===== src/rtl/five_bit_rom_decoder.sv =====
`default_nettype none
// ============================================================================
//  Module   : five_bit_rom_decoder
//  Purpose  : Decodes a 5-bit code into a 5-bit one-hot word through a small
//             ROM table. Each accepted code is queued, together with an error
//             bit, in a 2-entry FIFO. Sticky error flag, plus an optional
//             saturating count of invalid codes.
//  Ports    : clk         - system clock, rising edge
//             rst_n       - asynchronous active-low reset
//             in_code     - [4:0] code to decode
//             in_valid    - in_code is valid this cycle
//             in_ready    - FIFO can accept a code (occupancy < 2)
//             out_onehot  - [4:0] decoded word at the queue head
//             out_err     - the queue-head entry came from an invalid code
//             out_valid   - queue head holds an entry
//             out_ready   - consumer takes the head entry this cycle
//             clr_err     - single-cycle clear of err_flag / err_cnt
//             err_flag    - sticky: an invalid code was accepted
//             err_cnt     - [7:0] count of invalid codes
//  Config   : FIVE_BIT_DECODER_ERRCNT_EN - when defined, err_cnt is a
//             saturating 8-bit counter. Otherwise err_cnt is tied to 0.
//  Revision : 1.0 - initial release
// ============================================================================
module five_bit_rom_decoder (
  input  logic       clk,
  input  logic       rst_n,
  input  logic [4:0] in_code,
  input  logic       in_valid,
  output logic       in_ready,
  output logic [4:0] out_onehot,
  output logic       out_err,
  output logic       out_valid,
  input  logic       out_ready,
  input  logic       clr_err,
  output logic       err_flag,
  output logic [7:0] err_cnt
);

  typedef enum logic [1:0] {
    S_EMPTY = 2'd0,
    S_ONE   = 2'd1,
    S_FULL  = 2'd2
  } occ_e;

  occ_e       state_q, state_d;
  logic       wr_ptr_q, wr_ptr_d;
  logic       rd_ptr_q, rd_ptr_d;
  logic [5:0] mem_q [2];              // {onehot, err}
  logic       err_flag_q, err_flag_d;

  logic [4:0] dec_onehot;
  logic       dec_err;
  logic       push;
  logic       pop;

  // ROM decode table; any unlisted code is invalid and decodes to zero.
  always_comb begin
    dec_onehot = 5'b00000;
    dec_err    = 1'b0;
    case (in_code)
      5'd1:    dec_onehot = 5'b00001;
      5'd0:    dec_onehot = 5'b00010;
      5'd2:    dec_onehot = 5'b00100;
      5'd3:    dec_onehot = 5'b01000;
      5'd17:   dec_onehot = 5'b10000;
      default: dec_err    = 1'b1;
    endcase
  end

  // Handshakes depend only on registered occupancy, so there is no
  // combinational path from out_ready to in_ready.
  assign in_ready  = (state_q != S_FULL);
  assign out_valid = (state_q != S_EMPTY);
  assign push      = in_valid && in_ready;
  assign pop       = out_valid && out_ready;

  // Occupancy next-state and pointer updates.
  always_comb begin
    state_d  = state_q;
    wr_ptr_d = wr_ptr_q;
    rd_ptr_d = rd_ptr_q;
    if (push) wr_ptr_d = ~wr_ptr_q;
    if (pop)  rd_ptr_d = ~rd_ptr_q;
    case (state_q)
      S_EMPTY: if (push) state_d = S_ONE;
      S_ONE: begin
        if (push && !pop)      state_d = S_FULL;
        else if (!push && pop) state_d = S_EMPTY;
      end
      S_FULL:  if (pop) state_d = S_ONE;
      default: state_d = S_EMPTY;
    endcase
  end

  always_ff @(posedge clk or negedge rst_n) begin
    if (!rst_n) begin
      state_q  <= S_EMPTY;
      wr_ptr_q <= 1'b0;
      rd_ptr_q <= 1'b0;
      mem_q[0] <= 6'd0;
      mem_q[1] <= 6'd0;
    end else begin
      state_q  <= state_d;
      wr_ptr_q <= wr_ptr_d;
      rd_ptr_q <= rd_ptr_d;
      if (push) mem_q[wr_ptr_q] <= {dec_onehot, dec_err};
    end
  end

  // Head is gated so an empty queue never shows a stale entry.
  assign out_onehot = out_valid ? mem_q[rd_ptr_q][5:1] : 5'b00000;
  assign out_err    = out_valid ? mem_q[rd_ptr_q][0]   : 1'b0;

  // Sticky error flag: setting takes priority over a coincident clear.
  always_comb begin
    err_flag_d = err_flag_q;
    if (push && dec_err) err_flag_d = 1'b1;
    else if (clr_err)    err_flag_d = 1'b0;
  end

  always_ff @(posedge clk or negedge rst_n) begin
    if (!rst_n) err_flag_q <= 1'b0;
    else        err_flag_q <= err_flag_d;
  end

  assign err_flag = err_flag_q;

`ifdef FIVE_BIT_DECODER_ERRCNT_EN
  logic [7:0] err_cnt_q, err_cnt_d;
  logic       cnt_inc;

  assign cnt_inc = push && dec_err;

  // A clear coinciding with an increment leaves a count of one.
  always_comb begin
    err_cnt_d = err_cnt_q;
    if (clr_err)                       err_cnt_d = cnt_inc ? 8'd1 : 8'd0;
    else if (cnt_inc && err_cnt_q != 8'hFF) err_cnt_d = err_cnt_q + 8'd1;
  end

  always_ff @(posedge clk or negedge rst_n) begin
    if (!rst_n) err_cnt_q <= 8'd0;
    else        err_cnt_q <= err_cnt_d;
  end

  assign err_cnt = err_cnt_q;
`else
  assign err_cnt = 8'd0;
`endif

endmodule
`default_nettype wire


===== config.mk =====
export PLATFORM = asap7
export DESIGN_NAME = five_bit_rom_decoder
export DESIGN_NICKNAME = d
export VERILOG_FILES = /design/src/rtl/five_bit_rom_decoder.sv
export SDC_FILE = /design/constraint.sdc
export NUM_CORES = 1
export LEC_CHECK = 0
export ABC_CLOCK_PERIOD_IN_PS = 155
export BUFFER_PORTS_ARGS = -buffer_cell BUFx2_ASAP7_75t_R
export CAP_MARGIN = 25
export CORE_MARGIN = 1
export CORE_UTILIZATION = 40
export CORNER = BC
export DETAILED_ROUTE_END_ITERATION = 10
export GPL_ROUTABILITY_DRIVEN = 1
export GPL_TIMING_DRIVEN = 0
export MAX_ROUTING_LAYER = M5
export PLACE_DENSITY = 0.69
export SLEW_MARGIN = 20
export SYNTH_ARGS = -nofsm -noshare
export SYNTH_HDL_FRONTEND = slang
export SYNTH_SLANG_ARGS = --single-unit

===== constraint.sdc =====
# times in ps, capacitances in fF
create_clock -name clk -period 155 [get_ports clk]
set_input_delay 15.5 -clock clk [delete_from_list [all_inputs] [get_ports clk]]
set_output_delay 15.5 -clock clk [all_outputs]
set_load 0.5 [all_outputs]

# --- After elaboration in Yosys (flattened, before gate mapping) ---
# Cells that the tools add are included.
word_totals:
  ff_bits: 17
  input_bits: 10
  output_inout_bits: 17
  word_cells: 54
op_classes:
  n_lt_le_gt_ge: 3
  n_eq_ne: 10
  mux: 17
  bitwise: 4
  reduce_logical: 14
ops:
  columns: ["op", "n"]
  rows:
  - ["$pmux W5 S5", 1]
  - ["$mux W6", 4]
  - ["$bwmux W12", 1]
  - ["$eq A5 B2 Y1 const B", 2]
  - ["$mux W2", 4]
  - ["$demux W6 S1", 1]
  - ["$logic_and A1 B1 Y1", 6]
  - ["$ne A2 B2 Y1 const B", 3]
  - ["$pmux W2 S3", 1]
  - ["$eq A5 B1 Y1 const B", 1]
  - ["$eq A5 B5 Y1 const B", 1]
  - ["$logic_not A5 Y1", 1]
  - ["$mux W5", 1]
  - ["$reduce_or A5 Y1", 1]
  - ["$ge A2 B2 Y1 const B", 2]
  - ["$mux W1", 4]
  - ["$not A1 Y2", 2]
  - ["$reduce_bool A2 Y1", 2]
  - ["$ne A3 B3 Y1 const B", 1]
  - ["$reduce_and A3 Y1", 1]
  - ["$eq A2 B1 Y1 const B", 1]
  - ["$eq A2 B2 Y1 const B", 1]
  - ["$logic_not A1 Y1", 2]
  - ["$logic_not A2 Y1", 1]
  - ["other kinds (2)", 3]

# --- Longest topological paths before layout ---
# Gate-level depths: netlist of the first run.
depth:
  depth_word: 7
  mapped_depth: 5

# --- Least setup slack after synthesis of the first run ---
# OpenSTA, ideal clock, no wires.
synth_timing:
  kind: "register -> register"
  start: "register state_q[0]"
  end: "register mem_q[6] (netlist name)"
  setup_ps: 14.7
  t_arrival_ps: 130.1
  required_time_ps: 140.3
  path_slack_ps: 10.3
  path_stages_with_launch: 6
  path_cell_list: "DFFASRHQNx1 INVx3 OA211x2 BUFx6f INVx1 OA21x2"
synth_via:
  elab_chain_len: 2
synth_lines:
  columns: ["item", "line", "text"]
  rows:
  - ["start, declared", "45", "occ_e state_q, state_d;"]
  - ["start signal, assigned", "103", "state_q <= state_d;"]
  - ["$ne A2 B2 Y1", "72", "assign in_ready = (state_q != S_FULL);"]
  - ["$logic_and A1 B1 Y1", "74", "assign push = in_valid && in_ready;"]
  - ["end signal, assigned by index", "106", "if (push) mem_q[wr_ptr_q] <= {dec_onehot, dec_err};"]
  - ["end, declared", "48", "logic [5:0] mem_q [2];"]
# Every way passes these cells.
# A chain may end at the register's enable or synchronous reset.

# --- Worst setup path after layout of the first run ---
layout_timing:
  start: "register state_q[1]"
  end: "register mem_q[3] (netlist name)"
# The elaborated chain is that of the path after synthesis.

==> summary.md, run 1 <==
| Metric | Value |
|---|---|
| Status | complete, but fails checks |
| Violated checks | setup timing |
| HP Class | input pin to flip-flop |
| H-Tree Level Count | 1 |
| WL M2 | ~110 um |
| Buffers on Ports | 18 |
| Synth cell types | 24 |
| Area share of the largest cell type after synthesis | between 40% and 50% |
| Crit path arrival time | ~180 ps |
| DIE AREA | roughly 64 um2 |
| Gate Count Post-Synth | between 100 and 150 |
| Synth Register Bits | 17 |
| Worst EP required | 175 ps |
| Slowest Stage Delay on Critical Path | about 52 ps |
| Syn. warnings | 1 |
| Syn_area_per_cell | between 0.1 and 0.15 um2 |
| Non-filler cells, final | approximately 220 |
| Setup TNS | -87.2 ps |
| CP cell instances | BUFx3, INVx3, AO211x2, BUFx6f, NAND2x2, OA21x2 |
| Post-synthesis sequential area ratio | ~45% |
| TritonCTS buffer count | 3 |
| Utilization after layout | 61.0% |
| Core area | 33.7 um2 |
| Pins Over Slew Limit | 0 |
| # DRC | 0 |
| Slowest-stage cell, CP | DFFASRHQNx1 |
| Share of cells above drive strength 1 | between 50% and 60% |
| RSZ-0062 raised after global routing | true |
| Most common cell after layout, fill and taps aside | BUFx2 |
| Via count | 1,062 |
| Slew HR | between 80% and 90% |
| Worst skew pair latency | between 30 and 40 ps |
| Hold slack | about 3.1 ps |
| Initial Util | between 40% and 50% |
| DP Cell Count | 193 |
| DPL Wire Length | ~200 um |
| Grt M4 use | less than 1% |
| DR WL M4 | approximately 14 um |
| Clk root buf | BUFx2 |
| Clock Skew | between 2 and 2.5 ps |
| Clock transition at the registers of the reported paths | 21 ps |
| Critical R2R Launch | state_q[1]$_DFFE_PN0P_ |
| Tcrit/Tclk final | 106% |
| Fin nets | 184 |
| Fmax | about 6000 MHz |
| Number of top-level pins | 27 |
| Synth area leader | DFFASRHQNx1 |
| GRT Util Overall | roughly 6.4% |
| Vias/cell | about 5 |
| DR iter-0 viols | 42 |
| Area taken by flip-flops and latches | 6.44 um2 |
| Row count | 21 |
| Leakage | roughly 11 nW |
| Grt M2 use | a little under an eighth |
| CP Launch Type | flip-flop |
| Final wirelength | around 270 um |
| Crit path max-delay family | flip-flops |
| Tot Pwr | 659 uW |
| Grt M3 use | under 10% |
| CTS tree | done |
| Worst hold start | in_valid |
| VDD IR-drop max | 7.56 mV |
| Crit path max fanout | 5 |
| Fin. Hold Viols | 0 |
| Pwr dens | 32,100 mW/mm2 |
| Worst setup path class | flip-flop to flip-flop |
| DIE WIDTH | around 8 um |
| Footprint of the multi-input gates | 6.68 um2 |
| Crit end category | flip-flop |
| Worst path bufs/invs | 3 |
| CTS sink count | 17 |
| Gpl congestion | between 0.5 and 0.6 |
| Largest net degree at the start of global routing | 18 |
| Min cycle time layout | roughly 160 ps |
| Top cells by area, synth | DFFASRHQNx1, NAND2x1, OA21x2 |
| Final setup vio count | 17 |
| Grt ovf | 0 |
| CTS Buffer Depth | 2 |
| Final setup margin | -8.87 ps |
| Drt wl/cell | ~1.3 um |
| Fill count | between 200 and 250 |
| Setup crit start | state_q[1]$_DFFE_PN0P_ |
| First-pass GRT wire length | 417 um |
| Final ANT Viol Nets | 0 |
| Drt first pass iters | 2 |
| Most Crowded Layer GR | M2 |
| Die height | between 8 and 9 um |
| MaxCap Viol Count | 0 |
| Number of global-route vias before repair | approximately 990 |
| Post-Synthesis Cell Area | about 14 um2 |
| Commonest cells after routing, fill and taps aside | BUFx2, BUFx3, DFFASRHQNx1, TIEHIx1, INVx1 |
| Worst-margin pin slew | approximately 54 ps |
| M3 WL | ~130 um |
| # diodes | 0 |
| P&R area growth vs syn | 41.8% |
==> registers in the layout (all words and copies together), names as in the netlist <==
| name | count |
|---|---|
| rd_ptr_q | 1 |
| err_flag | 1 |
| mem_q | 12 |
| wr_ptr_q | 1 |
| state_q | 2 |
==> synth_stat cells <==
library cell,n
NOR2x1,9
AO21x1,4
AO211x2,1
OR2x2,1
TIEHIx1,1
AND4x1,1
TIELOx1,1
OA21x2,9
INVx1,15
BUFx2,9
OAI21x1,1
XNOR2x2,1
AO21x2,4
INVx2,1
AND3x1,2
AO32x1,1
DFFASRHQNx1,17
OR4x1,1
NAND2x1,17
BUFx6f,2
AND2x2,3
OA211x2,7
OR3x1,1
INVx3,1
==> final timing paths <==
check,end,slack (ps),cells after the start
worst max-delay path,mem_q[3]$_DFFE_PN0P_,-9,6
worst min-delay path,err_flag$_DFFE_PN0P_,3,2
worst max register to register,mem_q[3]$_DFFE_PN0P_,-9,6
worst min register to register,err_flag$_DFFE_PN0P_,46,2
max in group asynchronous,mem_q[11]$_DFFE_PN0P_,133,3
min in group asynchronous,mem_q[3]$_DFFE_PN0P_,9,3
==> cell type report <==
| class | count | area share, % |
|---|---|---|
| Multi-Input combinational cell | 63 | 32.5 |
| Sequential cell | 17 | 31.4 |
| Timing Repair Buffer | 36 | 14.4 |
| Tap cell | 42 | 5.97 |
| Tie cell | 25 | 5.33 |
| Buffer | 11 | 4.97 |
| Inverter | 17 | 3.98 |
| Clock buffer | 4 | 1.42 |
==> cell families after synthesis <==
kind of cell	share of synthesized area (%)
AND/OR/NAND/NOR	21.3
buffers and inverters	12.0
AO/OA/AOI/OAI	20.4
flip-flops	44.5
other	0.604
XOR/XNOR	1.11
==> where the power goes <==
part,switching (mW),total (mW),internal (mW)
registers,0.0388,0.229,0.190
clock network,0.0496,0.0841,0.0345
logic,0.136,0.346,0.210
total,0.224,0.659,0.435
==> metal layers <==
metal | part of all wire [%] | vias up
M1 | - | 444
M2 | 41 | 554
M3 | 49 | 50
M4 | 5.2 | 14
M5 | 4.5 | 0
M6 | 0 | 0
M7 | 0 | -
==> repair_timing <==
item / in CTS / in global routing
hold buffers: 4 / 0
pin swaps: 5 / 3
gates resized for setup: 9 / 12
endpoints found under the hold margin: 19 / 0
cloned: 1 / 2
setup endpoints to repair: 8 / 17
setup buffers: 4 / 7
==> per-stage QoR <==
stage	instance area (um2)	setup slack [ps]
after detailed placement	18.0	3.12
after global routing	20.5	-12.4
after CTS	19.2	-7.13
after global placement	18.0	5.58
after floorplan	15.5	10.3
final	20.5	-8.87
Note: power is estimated with default switching activity, not from simulation.
==> run 2: changes to the inputs <==
--- a/config.mk
+++ b/config.mk
@@ -8,6 +8,7 @@
 export ABC_CLOCK_PERIOD_IN_PS = 155
 export BUFFER_PORTS_ARGS = -buffer_cell BUFx2_ASAP7_75t_R
 export CAP_MARGIN = 25
+export CORE_ASPECT_RATIO = 1.2
 export CORE_MARGIN = 1
 export CORE_UTILIZATION = 40
 export CORNER = BC
@@ -16,6 +17,7 @@
 export GPL_TIMING_DRIVEN = 0
 export MAX_ROUTING_LAYER = M5
 export PLACE_DENSITY = 0.69
+export REMOVE_ABC_BUFFERS = 1
 export SLEW_MARGIN = 20
 export SYNTH_ARGS = -nofsm -noshare
 export SYNTH_HDL_FRONTEND = slang
==> run 2 against run 1 <==
  * Largest cell class unchanged
  * Power down 2.8%
  * Non-clock buffer count down 10
  * Count of clock-buffer cells in the layout unchanged
  * Die area up 0.16%
  * Fmax up 0.95%
  * Combinational power down 4%
  * Clock skew up 0.47 ps
  * Clock power up 1%
  * The flow still finishes with violations (setup timing)
==> summary.md, run 2 (same netlist as run 1, synthesis figures left out) <==
| Metric | Value |
|---|---|
| Row count | 24 (+14%) |
| Status | complete, but fails checks |
| Drt first pass iters | 3 (+1) |
| VDD IR-drop max | 13.7 mV (+81%) |
| Fill count | 195 (-3.5%) |
| Largest net degree at the start of global routing | 18 (unchanged) |
| Largest Register | mem_q |
| Crit path max fanout | 13 (+8) |
| Gpl congestion | 0.499 (-3.3%) |
| Number of global-route vias before repair | 1,026 (+4.0%) |
| Core area | 35.3 um2 (+4.9%) |
| Fin. Hold Viols | 0 (unchanged) |
| Pwr dens | 31,900 mW/mm2 (-0.66%) |
| First-pass GRT wire length | 433 um (+3.8%) |
| HP Class | input pin to flip-flop |
| Worst hold endpoint | err_flag$_DFFE_PN0P_ |
| MaxCap Viol Count | 0 (unchanged) |
| Fin nets | 175 (-4.9%) |
| DIE WIDTH | 7.49 um (-6.5%) |
| Critical R2R Launch | state_q[0]$_DFFE_PN0P_ |
| Footprint of the multi-input gates | 6.79 um2 (+1.7%) |
| GRT Util Overall | 6.65% (+0.25 points) |
| Cell count of the worst reg-to-reg path | 6 (unchanged) |
| Clock transition at the registers of the reported paths | 22 ps (about the same) |
| Hold depth | 2 (unchanged) |
| Hold slack | 3.43 ps (+0.373 ps) |
| Worst hold start | in_valid |
| CP cell instances | BUFx6f, NAND2x1, OA211x2, BUFx3 |
| Area taken by flip-flops and latches | 6.44 um2 (unchanged) |
| Die height | 8.59 um (+7.2%) |
| RSZ-0062 raised after global routing | true |
| Clk root buf | BUFx2 |
| Post-Layout Inst Area | 20.1 um2 (-2.2%) |
| Crit path arrival time | 147 ps (-37 ps) |
| CTS Buffer Depth | 2 (unchanged) |
| Initial Util | 41.0% (-2.0 points) |
| Clock Skew | 2.76 ps (+0.470 ps) |
| Flop-to-flop setup slack | -5 ps (+4 ps) |
| H-Tree Level Count | 1 (unchanged) |
| Crit end category | primary output |
| Area post-placement | 17.2 um2 (-4.3%) |
| Worst EP required | 140 ps (-35 ps) |
| Final setup margin | -7.33 ps (+1.54 ps) |
| # DRC | 0 (unchanged) |
| Top Registers | mem_q (12), state_q (2) |
| Final setup vio count | 18 (+1) |
| Worst slack at placement | -4.31 ps (-7.43 ps) |
| Via count | 1,087 (+2.4%) |
| DR iter-0 viols | 28 (-33%) |
| # diodes | 0 (unchanged) |
| Final wirelength | 288 um (+7.1%) |
| Share of cells above drive strength 1 | 46.3% (-3.9 points) |
| DP Cell Count | 188 (-2.6%) |
| Non-filler cells, final | 212 (-1.4%) |
| Violated checks | setup timing |
| P&R area growth vs syn | 38.7% |
| Grt ovf | 0 (unchanged) |
| Fmax | 6160 MHz (+0.95%) |
| Drt wl/cell | 1.36 um (+8.6%) |
| Commonest cells after routing, fill and taps aside | BUFx2, DFFASRHQNx1, TIEHIx1, BUFx3 |
| Pins Over Slew Limit | 0 (unchanged) |
| CTS tree | done |
| Worst skew pair latency | 33 ps (about the same) |
| CP Launch Type | flip-flop |
| Min cycle time layout | 162 ps (-1.54 ps) |
| Most common cell after layout, fill and taps aside | BUFx2 |
| Slew HR | 83.4% (+0.19 points) |
| Setup TNS | -61.3 ps (+25.9 ps) |
| Final ANT Viol Nets | 0 (unchanged) |
| Reg2reg end | mem_q[11]$_DFFE_PN0P_ |
| DIE AREA | 64.4 um2 (+0.16%) |
| Worst setup path class | flip-flop to primary output |
| Number of top-level pins | 27 (unchanged) |
| Worst-margin pin slew | 53.1 ps (-0.602 ps) |
| Tcrit/Tclk final | 105% (-0.99 points) |
| DPL Wire Length | 194 um (-2.9%) |
| Largest register FFs | 12 (unchanged) |
| TritonCTS buffer count | 3 (unchanged) |
| Slowest Stage Delay on Critical Path | 45 ps (-7 ps) |
| Slowest-stage cell, CP | DFFASRHQNx1 |
| Leakage | 9.92 nW (-9.1%) |
| Vias/cell | 5.13 (+3.8%) |
| Buffers on Ports | 18 (unchanged) |
| CTS sink count | 17 (unchanged) |
## run 2: cell count changes in the layout (fill, tap and decap cells not counted), moves of 2 or more
cell / change
BUFx2: -9
NAND2x1: +3
NAND2x2: -3
NOR2x1: -2
NOR2x2: +2
## run 2: critical path, delay by kind of cell, from the launching register on
| family | cells | cell delay (ps) |
|---|---|---|
| AO/OA/AOI/OAI | 1 | 27 |
| buffers and inverters | 2 | 31 |
| flip-flops | 1 | 45 |
| AND/OR/NAND/NOR | 1 | 7 |
## run 2: stage by stage
| step | power (mW) | utilization [%] |
|---|---|---|
| 3_5_place_dp | 0.474 | 48.8 |
| 6_report | 0.640 | 56.8 |
| 5_1_grt | 0.663 | 56.8 |
| 2_1_floorplan | 0.409 | - |
| 3_3_place_gp | 0.469 | 48.8 |
| 4_1_cts | 0.595 | 52.6 |
## run 2: repair_timing
action,CTS,global route
resized for setup,9,6
pin swaps,6,5
endpoints found under the hold margin,19,0
cloned,0,2
endpoints found under the setup margin,9,19
setup buffers,5,9
hold buffers,4,0
## run 2: report_power, final
part | internal (mW) | leakage, nW | switching [mW]
clock network | 0.0345 | 0.174 | 0.0508
logic | 0.194 | 7.81 | 0.139
registers | 0.190 | 1.93 | 0.0318
## run 2: how the worst max path moves through the flow
stage,from,cells past startpoint,end,slack (ps)
6_report,rd_ptr_q$_DFFE_PN0P_,4,out_err,-7
2_1_floorplan,state_q[0]$_DFFE_PN0P_,4,mem_q[6]$_DFFE_PN0P_,4
5_1_grt,rd_ptr_q$_DFFE_PN0P_,4,out_err,-11
4_1_cts,rd_ptr_q$_DFFE_PN0P_,4,out_onehot[3],-6
3_3_place_gp,state_q[0]$_DFFE_PN0P_,4,mem_q[6]$_DFFE_PN0P_,-3
3_5_place_dp,state_q[0]$_DFFE_PN0P_,4,mem_q[6]$_DFFE_PN0P_,-4
## run 2: metal layers
| layer | vias up | routed length [um] | global-route usage [%] |
|---|---|---|---|
| M1 | 429 | - | - |
| M2 | 582 | 93 | 9.80 |
| M3 | 55 | 164 | 11.1 |
| M4 | 21 | 13 | 0.633 |
| M5 | 0 | 17 | 3.18 |
| M6 | 0 | 0 | - |
| M7 | - | 0 | - |
## run 2: area by class of cell
cell class	count	area share, %
tie cells	25	5.45
multi-input cells	64	33.8
clock buffers	4	1.45
flip-flops and latches	17	32.1
repair buffers	37	16.1
inverters	17	4.07
well taps	48	6.97
